## config.mk

```make
export PLATFORM = asap7
export DESIGN_NAME = math_booth_product_accumulator
export DESIGN_NICKNAME = d
export VERILOG_FILES = /design/src/rtl/math_mac_pkg.sv /design/src/rtl/math_adder_signed_saturating.sv /design/src/rtl/math_booth_product_accumulator.sv
export SDC_FILE = /design/constraint.sdc
export NUM_CORES = 1
export LEC_CHECK = 0
export ABC_AREA = 1
export BUFFER_PORTS_ARGS = -buffer_cell BUFx2_ASAP7_75t_R
export CAP_MARGIN = 20
export CORE_MARGIN = 1.5
export CORE_UTILIZATION = 60
export CORNER = TC
export CTS_BUF_LIST = BUFx4_ASAP7_75t_R BUFx8_ASAP7_75t_R BUFx16f_ASAP7_75t_R
export DETAILED_ROUTE_END_ITERATION = 10
export GPL_TIMING_DRIVEN = 0
export PLACE_DENSITY_LB_ADDON = 0.15
export SETUP_SLACK_MARGIN = 20.0
export SYNTH_ARGS = -nofsm -noshare
export SYNTH_HDL_FRONTEND = slang
export SYNTH_HIERARCHICAL = 1
export SYNTH_MINIMUM_KEEP_SIZE = 0
export SYNTH_SLANG_ARGS = --single-unit
```

## constraint.sdc

```tcl
# times in ps, capacitances in fF
create_clock -name i_clk -period 680 [get_ports i_clk]
set_clock_uncertainty 10 [all_clocks]
set_input_delay 34 -clock i_clk [delete_from_list [all_inputs] [get_ports i_clk]]
set_output_delay 34 -clock i_clk [all_outputs]
set_load 2 [all_outputs]
```

## src/rtl/math_mac_pkg.sv

```systemverilog
// Shared types and helpers for the math library's multiply-accumulate back ends.
// Holds the accumulator state encoding and signed saturation limit computation.
package math_mac_pkg;

    typedef enum logic [1:0] {S_IDLE, S_ACCUM, S_HOLD} mac_state_t;

    // Most-positive (neg=0) or most-negative (neg=1) two's-complement value of
    // width w, returned in the low w bits of a 64-bit word.
    function automatic logic [63:0] sat_limit(input int unsigned w, input logic neg);
        logic [63:0] max_v;
        max_v = (64'd1 << (w - 1)) - 64'd1;
        return neg ? ~max_v : max_v;
    endfunction

endpackage

```

## src/rtl/math_adder_signed_saturating.sv

```systemverilog
// Combinational W-bit signed adder with overflow flag and optional clamping.
// Overflow: operands share a sign and the raw sum's sign differs from it.
module math_adder_signed_saturating
    import math_mac_pkg::*;
#(
    parameter int W        = 24,
    parameter bit SATURATE = 1'b1
) (
    input  logic [W-1:0] a,
    input  logic [W-1:0] b,
    output logic [W-1:0] sum,
    output logic         ovf
);

    localparam logic [W-1:0] SAT_MAX = W'(sat_limit(W, 1'b0));
    localparam logic [W-1:0] SAT_MIN = W'(sat_limit(W, 1'b1));

    logic [W-1:0] raw_sum;

    assign raw_sum = a + b;
    assign ovf     = (a[W-1] == b[W-1]) && (raw_sum[W-1] != a[W-1]);

    generate
        if (SATURATE) begin : g_sat
            // On overflow both operands carry the sign the true result would have.
            assign sum = ovf ? (a[W-1] ? SAT_MIN : SAT_MAX) : raw_sum;
        end else begin : g_wrap
            assign sum = raw_sum;
        end
    endgenerate

endmodule

```

## src/rtl/math_booth_product_accumulator.sv

```systemverilog
// Accumulates a stream of signed 2N-bit Booth products into a guarded sum,
// handing the result downstream on a valid/ready handshake after the last beat.
module math_booth_product_accumulator
    import math_mac_pkg::*;
#(
    parameter int N        = 8,
    parameter int GUARD    = 8,
    parameter bit SATURATE = 1'b1,
    parameter int CNT_W    = 8
) (
    input  logic                   i_clk,
    input  logic                   i_rst_n,
    input  logic                   i_prod_valid,
    output logic                   o_prod_ready,
    input  logic [2*N-1:0]         i_product,
    input  logic                   i_prod_last,
    input  logic                   i_clear,
    output logic                   o_acc_valid,
    input  logic                   i_acc_ready,
    output logic [2*N+GUARD-1:0]   o_acc,
    output logic                   o_acc_ovf,
    output logic [CNT_W-1:0]       o_beat_count,
    output logic                   o_busy
);

    localparam int ACC_W = 2*N + GUARD;

    mac_state_t       state_reg, state_next;
    logic [ACC_W-1:0] acc_reg, acc_next;
    logic [CNT_W-1:0] cnt_reg, cnt_next;
    logic             ovf_reg, ovf_next;
    logic             ready_reg;

    logic             accept;
    logic [ACC_W-1:0] base;
    logic [ACC_W-1:0] prod_ext;
    logic [ACC_W-1:0] add_sum;
    logic             add_ovf;
    logic [CNT_W-1:0] cnt_inc;

    assign accept   = i_prod_valid & ready_reg;
    assign base     = (state_reg == S_ACCUM) ? acc_reg : '0;
    assign prod_ext = ACC_W'($signed(i_product));
    assign cnt_inc  = (cnt_reg == '1) ? cnt_reg : cnt_reg + CNT_W'(1);

    math_adder_signed_saturating #(
        .W        (ACC_W),
        .SATURATE (SATURATE)
    ) u_adder (
        .a   (base),
        .b   (prod_ext),
        .sum (add_sum),
        .ovf (add_ovf)
    );

    always_comb begin
        state_next = state_reg;
        acc_next   = acc_reg;
        cnt_next   = cnt_reg;
        ovf_next   = ovf_reg;
        if (i_clear) begin
            state_next = S_IDLE;
            acc_next   = '0;
            cnt_next   = '0;
            ovf_next   = 1'b0;
        end else begin
            case (state_reg)
                S_IDLE: begin
                    if (accept) begin
                        acc_next   = add_sum;
                        cnt_next   = CNT_W'(1);
                        ovf_next   = add_ovf;
                        state_next = i_prod_last ? S_HOLD : S_ACCUM;
                    end
                end
                S_ACCUM: begin
                    if (accept) begin
                        acc_next   = add_sum;
                        cnt_next   = cnt_inc;
                        ovf_next   = ovf_reg | add_ovf;
                        state_next = i_prod_last ? S_HOLD : S_ACCUM;
                    end
                end
                S_HOLD: begin
                    if (i_acc_ready) begin
                        state_next = S_IDLE;
                        acc_next   = '0;
                        cnt_next   = '0;
                        ovf_next   = 1'b0;
                    end
                end
                default: begin
                    state_next = S_IDLE;
                    acc_next   = '0;
                    cnt_next   = '0;
                    ovf_next   = 1'b0;
                end
            endcase
        end
    end

    // ready tracks the registered state but stays low throughout reset.
    always_ff @(posedge i_clk or negedge i_rst_n) begin
        if (!i_rst_n) begin
            state_reg <= S_IDLE;
            acc_reg   <= '0;
            cnt_reg   <= '0;
            ovf_reg   <= 1'b0;
            ready_reg <= 1'b0;
        end else begin
            state_reg <= state_next;
            acc_reg   <= acc_next;
            cnt_reg   <= cnt_next;
            ovf_reg   <= ovf_next;
            ready_reg <= (state_next != S_HOLD);
        end
    end

    assign o_prod_ready = ready_reg;
    assign o_acc_valid  = (state_reg == S_HOLD);
    assign o_acc        = acc_reg;
    assign o_acc_ovf    = ovf_reg;
    assign o_beat_count = cnt_reg;
    assign o_busy       = (state_reg != S_IDLE);

endmodule
```

# Yosys cells after proc, flatten, opt, wreduce, memory -nomap -nowiden
# Cells that the tools add are included.
totals:
  inputBits: 22
  output_inout_bits: 36
  wordCells: 50
  reg_bits: 36
op_classes:
  n_addsub: 2
  reduce_logical: 7
  bitwise: 2
  muxes: 23
  n_eq_ne: 11
ops:
  columns: ["operator", "count"]
  rows:
  - ["$mux 24", 6]
  - ["$pmux 24 s2", 1]
  - ["$mux 8", 5]
  - ["$add 24x24->24", 1]
  - ["$pmux 8 s3", 1]
  - ["$ne 3x3->1 const B", 3]
  - ["$add 8x1->8 const B", 1]
  - ["$eq 8x8->1 const B", 1]
  - ["$mux 2", 4]
  - ["$mux 1", 4]
  - ["$pmux 2 s2", 1]
  - ["$reduce_and 4->1", 1]
  - ["$ne 3x1->1 const B", 1]
  - ["$ne 3x2->1 const B", 1]
  - ["$pmux 1 s3", 1]
  - ["$reduce_and 3->1", 1]
  - ["$eq 2x1->1 const B", 1]
  - ["$eq 2x2->1 const B", 1]
  - ["$logic_not 2->1", 1]
  - ["$ne 2x2->1 const B", 1]
  - ["$reduce_and 2->1", 1]
  - ["$reduce_bool 2->1", 1]
  - ["$reduce_or 2->1", 1]
  - ["$and 1x1->1", 1]
  - ["other kinds (4)", 4]

# Depth between registers and ports, before layout
# Gate-level depths: netlist of the first run.
logic_depth:
  ltp_word: 9
  mapped_depth: 15
  mapped_depth_nobuf: 13

# Modules after synthesis
# The synthesis of the first run kept the hierarchy.
modules_own_cells:
  columns: ["mod", "cells_each", "instances", "seq_area_each_um2", "area_each_um2"]
  rows:
  - ["math_adder_signed_saturating", 292, 1, 0.000, 32.338]
  - ["math_booth_product_accumulator", 232, 1, 13.647, 30.137]

# Worst setup path after synthesis of the first run
# Ideal clock, no wire load.
synth_path:
  path_type: "register to register"
  from: "register state_reg[0]"
  to: "register acc_reg[20] (netlist: o_acc[20])"
  setup_ps: 19.2
  stages_incl_launch_ff: 15
  required_time_ps: 650.8
  path_slack_ps: 231.4
  t_arrival_ps: 419.4
  synth_period_minus_slack_ps: 448.6
  path_cell_list: "DFFASRHQNx1 INVx4 BUFx2 AND3x1 XNOR2x1 NOR2x2 AOI21x1 INVx2 AOI21x1 AOI21x1 NOR3x1 NOR2x2 BUFx12f OAI21x1 AO21x1"
synth_via:
  elab_chain_len: 9
synth_lines:
  columns: ["item", "line", "source"]
  rows:
  - ["start, declared", "math_booth_product_accumulator.sv:28", "mac_state_t state_reg, state_next;"]
  - ["start signal, assigned", "math_booth_product_accumulator.sv:111", "state_reg <= state_next;"]
  - ["$eq 2x1->1", "math_booth_product_accumulator.sv:42", "assign base = (state_reg == S_ACCUM) ? acc_reg : '0;"]
  - ["$mux 24", "math_booth_product_accumulator.sv:42", null]
  - ["named net base[10]", "math_booth_product_accumulator.sv:35", "logic [ACC_W-1:0] base;"]
  - ["$add 24x24->24", "math_adder_signed_saturating.sv:20", "assign raw_sum = a + b;"]
  - ["$ne 1x1->1", "math_adder_signed_saturating.sv:21", "assign ovf = (a[W-1] == b[W-1]) && (raw_sum[W-1] != a[W-1]);"]
  - ["$logic_and 1x1->1", "math_adder_signed_saturating.sv:21", null]
  - ["named net add_ovf", "math_booth_product_accumulator.sv:38", "logic add_ovf;"]
  - ["$mux 24", "math_adder_signed_saturating.sv:26", "assign sum = ovf ? (a[W-1] ? SAT_MIN : SAT_MAX) : raw_sum;"]
  - ["named net add_sum[20]", "math_booth_product_accumulator.sv:37", "logic [ACC_W-1:0] add_sum;"]
  - ["$mux 24", "math_booth_product_accumulator.sv:69, math_booth_product_accumulator.sv:77", null]
  - ["$pmux 24 s2", "math_booth_product_accumulator.sv:67", "case (state_reg)"]
  - ["$mux 24", "math_booth_product_accumulator.sv:61", "if (i_clear) begin"]
  - ["end signal, assigned", "math_booth_product_accumulator.sv:112", "acc_reg <= acc_next;"]
  - ["end, declared", "math_booth_product_accumulator.sv:29", "logic [ACC_W-1:0] acc_reg, acc_next;"]
# The timed path passes the listed nets, and every way through them passes these cells. The select of a mux whose other input is x is not followed.
# A chain may end at the register's enable or synchronous reset.

# Worst setup path in the final report of the first run
layout_path:
  from: "register state_reg[0]"
  to: "register acc_reg[15] (netlist: o_acc[15])"
# Same word-level chain as after synthesis.

==> reports/metrics.cfg, run 1 <==
[cells_and_area]
synthToLayoutAreaGrowth_pct = 14.07
layout_commonest_cell = NOR2x1
largest_reg_flops = 24
nNetsFinal = 647
layout_common_cells = NOR2x1, INVx1, NAND2x1, BUFx2, OAI21x1
nFillCells = 571
antenna_cells = 0
design_area_um2 = 71.27
drive_gt1_frac = 0.2912

[setup_path]
required_ps = 710
r2r_end = o_acc[15]$_DFFE_PN0P_
setup.worst_path.class = reg2reg
timing.rr.start = state_reg[0]$_DFF_PN0_
cp-endpoint = o_acc[15]$_DFFE_PN0P_
reg2reg_slack_ps = 183
path_max_fanout = 10
crit_arrival_ps = 526
cp-end-kind = flip-flop
cp-start-kind = flip-flop
r2r_cells = 14
startpoint = state_reg[0]$_DFF_PN0_

[timing]
fin_crit_sh = 0.7303
worst_pin_slew_ps = 169.9
fmax_mhz = 2014
tns_ps = 0
setup_viol = 0
finalHoldViolations = 0
slew_headroom = 0.4690
fin_crit_ps = 496.6
drv_slew = 0
rsz0062_at_grt = false

[logic_synthesis]
synth.avg_cell_area_um2 = 0.1192
synth_area_um2 = 62.48
postSynthCellCount = 524
synth_fa_ha_area_frac = 0.003267
synth_comb_area_leader = simple AND/OR/NAND/NOR gates
yosys_warnings = 33
synth-simple-area-share = 0.3139
synth_compound_area_frac = 0.2411
synth_xor_area_frac = 0.1421
yosysUniqueCellTypes = 31
ys_ff_latch = 36
seq_area_frac_synth = 0.2184

[die]
start_util = 0.6160
dieArea_um2 = 174.3
fp.dieW_um = 13.20
die_h_um = 13.20
io_pins = 58
core_um2 = 101.4
std_cell_rows = 37

[detailed_routing]
m4_length_um = 89
drtIter0Drc = 45
wl_per_cell_um = 1.721
drc_errors = 0
dr_total_vias = 4526
ant_nets = 0
wl_m3_um = 618
drt_pass1_iterations = 4
drt_wl_total_um = 1203
m2Wirelength_um = 466
viasPerCell = 6.475

[placed_design]
dpl-instance-area_um2 = 70.32
numPortBuffers = 57
dp_hpwl_um = 986.2
gp_congestion = 0.5119

[clock_network]
cts.clk_slew.worst_paths_ps = 24
cts_buffer_depth = 2
numCtsBuffers = 5
ctsHtreeMaxLevel = 2
clockRootBuffer = BUFx4
clk_latency_ps = 57
cts_sinks = 36
cts_tree = done

[global_route]
grt_first_pass_wirelength_um = 2041
track_usage = 0.08630
grt_start_max_net_pins = 37
overflow = 0
grt_pass1_vias = 4436

[power_and_ir_drop]
p_leak_uw = 0.05696
ir_worst_vdd_v = 0.001299
p_per_area_nw_per_um2 = 2766

[run]
drv_cap = 0

[worst_hold_path]
hp-class = in2reg

[outcome]
status = finished, final reports clean

-- metrics by stage --
| step | utilization | total power, uW | hold WS, ps | instances | worst slack [ps] |
|---|---|---|---|---|---|
| 2_1_floorplan | - | 133.4 | 2.837 | 559 | 231.4 |
| 3_3_place_gp | 0.6934 | 152.8 | 46.54 | 690 | 198.4 |
| 3_5_place_dp | 0.6934 | 153.9 | 47.14 | 690 | 192.6 |
| 4_1_cts | 0.7027 | 198.1 | 5.880 | 699 | 189.5 |
| 5_1_grt | 0.7027 | 205.5 | 4.919 | 699 | 165.7 |
| 6_report | 0.7027 | 197.1 | 6.338 | 699 | 183.4 |
-- final cells by class --
cell class / instances / area (um2) / area share
Clock buffer: 7 / 0.7873 / 0.01105
Tap cell: 74 / 2.158 / 0.03028
Clock inverter: 1 / 0.08748 / 0.001227
Multi-Input combinational cell: 403 / 43.75 / 0.6140
Buffer: 15 / 1.895 / 0.02660
Timing Repair Buffer: 58 / 4.228 / 0.05933
Tie cell: 36 / 1.575 / 0.02209
Sequential cell: 36 / 13.65 / 0.1915
Inverter: 69 / 3.135 / 0.04399
-- cells in the mapped netlist --
cell type | count | area [um2]
OR2x2 | 3 | 0.2624
BUFx2 | 4 | 0.2916
NAND3x1 | 2 | 0.3208
FAx1 | 1 | 0.2041
NOR2x2 | 11 | 1.604
NAND2x2 | 8 | 1.166
DFFASRHQNx1 | 36 | 13.65
AND4x1 | 1 | 0.1021
AND3x1 | 27 | 2.362
OAI21x1 | 60 | 6.998
OR3x1 | 2 | 0.1750
NOR3x1 | 2 | 0.3208
AO21x1 | 38 | 3.324
NOR2x1 | 71 | 6.211
BUFx6f | 5 | 0.7290
OAI22x1 | 1 | 0.1458
OA21x2 | 4 | 0.4082
XNOR2x1 | 4 | 0.6998
XNOR2x2 | 12 | 1.925
NAND2x1 | 63 | 5.511
AO21x2 | 1 | 0.1021
INVx1 | 65 | 2.843
AOI21x1 | 34 | 3.966
BUFx12f | 2 | 0.5249
XOR2x2 | 39 | 6.255
BUFx3 | 4 | 0.3499
TIEHIx1 | 1 | 0.04374
OA211x2 | 1 | 0.1166
INVx4 | 2 | 0.1750
AND2x2 | 18 | 1.575
INVx2 | 2 | 0.1166
-- layer usage --
layer | global-route usage | vias to the layer above | part of all wire
M6 | 0 | 0 | 0
M4 | 0.02285 | 41 | 0.074
M1 | - | 1818 | -
M5 | 0.01888 | 0 | 0.024
M3 | 0.1846 | 204 | 0.51
M2 | 0.1900 | 2463 | 0.39
M7 | 0 | - | 0
-- kinds of logic after synthesis --
logic type	count (synthesis)
buffers and inverters	84
other	1
AND/OR/NAND/NOR	208
adder cells (fa/ha/maj)	1
AO/OA/AOI/OAI	139
flip-flops	36
XOR/XNOR	55
-- worst min path at each step --
stage | from | end | slack (ps) | cells past startpoint
2_1_floorplan | i_rst_n | o_acc[0]$_DFFE_PN0P_ | 3 | 0
3_3_place_gp | o_acc_ovf$_DFFE_PN0P_ | o_acc_ovf$_DFFE_PN0P_ | 47 | 1
3_5_place_dp | o_acc_ovf$_DFFE_PN0P_ | o_acc_ovf$_DFFE_PN0P_ | 47 | 1
4_1_cts | i_prod_last | state_reg[1]$_DFF_PN0_ | 6 | 3
5_1_grt | i_prod_last | state_reg[1]$_DFF_PN0_ | 5 | 3
6_report | i_prod_last | state_reg[1]$_DFF_PN0_ | 6 | 3
-- worst max-delay path: stages, from the launching register on --
cell         delay [ps]
DFFASRHQNx1          90
INVx4                31
BUFx2                40
AND3x1               48
XNOR2x1              36
NOR2x2               20
AOI21x1              21
INVx2                12
AOI21x1              24
AOI21x1              24
NOR3x1               21
NOR2x2               29
BUFx12f              29
OAI21x1              14
AO21x1               20
-- power breakdown --
group	internal (uW)	total, uW	switching (uW)
sequential	51.3	56.4	5.07
combinational	40.6	96.3	55.7
clock	21.5	44.4	22.9
total	113	197	83.7
-- timing repair --
| action | 4_1_cts | 5_1_grt |
|---|---|---|
| setup buffers | 0 | 0 |
| hold buffers | 1 | 0 |
| endpoints found under the hold margin | 36 | 0 |
| resized for setup | 0 | 0 |
No activity file was read; power rests on OpenSTA's default activity.
==> inputs of run 2 (changes only) <==
--- a/config.mk
+++ b/config.mk
@@ -5,11 +5,11 @@
 export SDC_FILE = /design/constraint.sdc
 export NUM_CORES = 1
 export LEC_CHECK = 0
-export ABC_AREA = 1
+export ABC_AREA = 0
 export BUFFER_PORTS_ARGS = -buffer_cell BUFx2_ASAP7_75t_R
 export CAP_MARGIN = 20
 export CORE_MARGIN = 1.5
-export CORE_UTILIZATION = 60
+export CORE_UTILIZATION = 53
 export CORNER = TC
 export CTS_BUF_LIST = BUFx4_ASAP7_75t_R BUFx8_ASAP7_75t_R BUFx16f_ASAP7_75t_R
 export DETAILED_ROUTE_END_ITERATION = 10
==> constraint.sdc (replaced) <==
# times in ps, capacitances in fF
create_clock -name i_clk -period 410 [get_ports i_clk]
set_clock_uncertainty 10 [all_clocks]
set_input_delay 20.5 -clock i_clk [delete_from_list [all_inputs] [get_ports i_clk]]
set_output_delay 20.5 -clock i_clk [all_outputs]
set_load 2 [all_outputs]
==> reports/metrics.cfg, run 2 <==
[outcome]
status = finished with violations
violations = setup timing

[logic_synthesis]
synth_commonest_cells = AND3x1, INVx1, AO21x2
yosysUniqueCellTypes = 47
yosys.area.top_type = DFFASRHQNx1
synth.avg_cell_area_um2 = 0.1269
synth.most_common_cell = AND3x1
yosysTopAreaCellShare = 0.2566
synth_area_um2 = 53.19
synth_ff_type = DFFASRHQNx1
seq_area_frac_synth = 0.2566
synth_top_cells_by_area = DFFASRHQNx1, XOR2x2, AND3x1
ys_async_sr_fraction = 1.000
yosys_warnings = 33
ys_ff_latch = 36
postSynthCellCount = 419

[clock_network]
numCtsBuffers = 5
clockRootBuffer = BUFx4
clk_latency_ps = 56
cts.clk_slew.worst_paths_ps = 23
cts_buffer_depth = 2
cts_sinks = 36
ctsHtreeMaxLevel = 2
cts_tree = done

[timing]
rsz0062_at_grt = true
setup_viol = 25
fin_crit_ps = 486.8
fmax_mhz = 2054
setup_ws_ps = -76.79
finalHoldViolations = 0
drv_slew = 0
slew_headroom = 0.4587
tns_ps = -1776
fin_crit_sh = 1.187
worst_pin_slew_ps = 173.2

[cells_and_area]
antenna_cells = 0
layout_common_cells = BUFx2, AND3x1, INVx1, AO21x2, AND2x2
nFillCells = 562
layout_commonest_cell = BUFx2
drive_gt1_frac = 0.5562
seq_area_um2 = 13.65
nNetsFinal = 565
largest_reg_flops = 24
design_area_um2 = 65.20
synthToLayoutAreaGrowth_pct = 22.59
multi_input_area_um2 = 36.36

[setup_path]
r2r_cells = 14
reg2reg_slack_ps = -77
path_max_fanout = 10
required_ps = 438
cp-start-kind = flip-flop
cp-end-kind = flip-flop
crit_arrival_ps = 515
timing.rr.start = state_reg[0]$_DFF_PN0_
cp-endpoint = o_acc[22]$_DFFE_PN0P_
setup.worst_path.class = reg2reg
startpoint = state_reg[0]$_DFF_PN0_
r2r_end = o_acc[22]$_DFFE_PN0P_

[global_route]
grt_first_pass_wirelength_um = 1774
overflow = 0
grt_pass1_vias = 3845
grt_start_max_net_pins = 34
track_usage = 0.07933

[die]
io_pins = 58
core_um2 = 97.10
std_cell_rows = 36
fp.dieW_um = 13.02
start_util = 0.5477
dieArea_um2 = 169.4
die_h_um = 13.02

[detailed_routing]
drc_errors = 0
viasPerCell = 6.779
drt_wl_total_um = 1108
dr_total_vias = 4169
drt_pass1_iterations = 4
ant_nets = 0
wl_per_cell_um = 1.802
drtIter0Drc = 78

[placed_design]
numPortBuffers = 56
dp_hpwl_um = 862.7
gp_congestion = 0.5364
dpl-instance-area_um2 = 62.10
pre_cts_slack_ps = -136.5

[power_and_ir_drop]
p_leak_uw = 0.05885
ir_worst_vdd_v = 0.002339
p_seq_frac = 0.280
finalPower_uw = 313.7
p_int_uw = 198.6
pwr-share-clk = 0.229
p_comb_frac = 0.491
power_switching_uw = 115.0
switching_share = 0.3666
p_per_area_nw_per_um2 = 4811

[worst_hold_path]
hp-class = in2reg
hold_depth = 5

[run]
drv_cap = 0

run 2: changes by cell type in the layout (fill, tap and decap cells not counted), moves of 17 or more:
cell,delta
OAI21x1,-52
INVx1,-19
NOR2x1,-67
AOI21x1,-28
AND3x1,+24
NAND2x1,-56
AND2x2,+20
AO21x2,+44
MAJx2,+17
run 2: through the flow:
stage | std cells | utilization | hold slack (ps)
after global routing | 615 | 0.6715 | 5.775
after global placement | 582 | 0.6395 | 42.79
final | 615 | 0.6715 | 5.132
after floorplan | 454 | - | -10.66
after CTS | 607 | 0.6637 | 4.273
after detailed placement | 582 | 0.6395 | 43.34
run 2: area by class of cell:
cell class	count	share of cell area
clock buffers	7	0.01208
well taps	72	0.03220
tie cells	36	0.02415
inverters	47	0.03220
multi-input cells	317	0.5577
clock inverters	1	0.001342
plain buffers	18	0.03555
repair buffers	81	0.09548
flip-flops and latches	36	0.2093
run 2: worst min path at each step:
stage / start / endpoint / slack, ps
4_1_cts: i_clear / o_prod_ready$_DFF_PN0_ / 4
3_5_place_dp: i_prod_last / state_reg[1]$_DFF_PN0_ / 43
3_3_place_gp: i_rst_n / o_acc[18]$_DFFE_PN0P_ / 43
2_1_floorplan: i_rst_n / o_acc[0]$_DFFE_PN0P_ / -11
5_1_grt: i_acc_ready / state_reg[1]$_DFF_PN0_ / 6
6_report: i_clear / o_prod_ready$_DFF_PN0_ / 5
run 2: power by group through the flow:
stage          Combinational (uW)  Clock [uW]  Sequential [uW]
6_report                      154        71.8             87.8
5_1_grt                       161        74.9             88.2
4_1_cts                       152        72.1             87.9
3_5_place_dp                  148           0             90.2
3_3_place_gp                  147           0             90.1
2_1_floorplan                 117           0             89.7
run 2: kinds of logic (layout without fill, tap and decap cells):
group                    after synthesis  after routing  share of synthesized area
AND/OR/NAND/NOR                      134            134                     0.2377
AO/OA/AOI/OAI                        115            115                     0.2357
buffers and inverters                 65            154                    0.07456
XOR/XNOR                              43             43                     0.1297
flip-flops                            36             36                     0.2566
adder cells (fa/ha/maj)               25             25                    0.06497
other                                  1             36                  0.0008224
run 2: layer usage:
layer	routed length [um]	vias to the layer above	GRT usage	share of wire
M7	0	-	0	0
M5	37	0	0.02106	0.033
M2	438	2280	0.1783	0.40
M6	0	0	0	0
M4	79	42	0.01715	0.071
M1	-	1653	-	-
M3	551	194	0.1673	0.50
run 2: worst max-delay path, stage by stage, from the launching register on:
cell and delay [ps]:
DFFASRHQNx1 75, INVx4 18, BUFx4f 28, AND3x2 36
XOR2x2 32, AND4x2 43, NAND3x1 10, OA211x2 38
OA211x2 42, AND3x4 32, NOR2x2 17, BUFx6f 25
AO21x2 21, AND3x1 23, AO21x2 16
run 2: repair_timing:
| action | in CTS | in global routing |
|---|---|---|
| hold endpoints to repair | 39 | 0 |
| pin swaps | 4 | 4 |
| gates resized for setup | 2 | 3 |
| setup endpoints to repair | 25 | 25 |
| hold buffers | 7 | 0 |
| setup buffers | 10 | 7 |
| cloned | 0 | 1 |
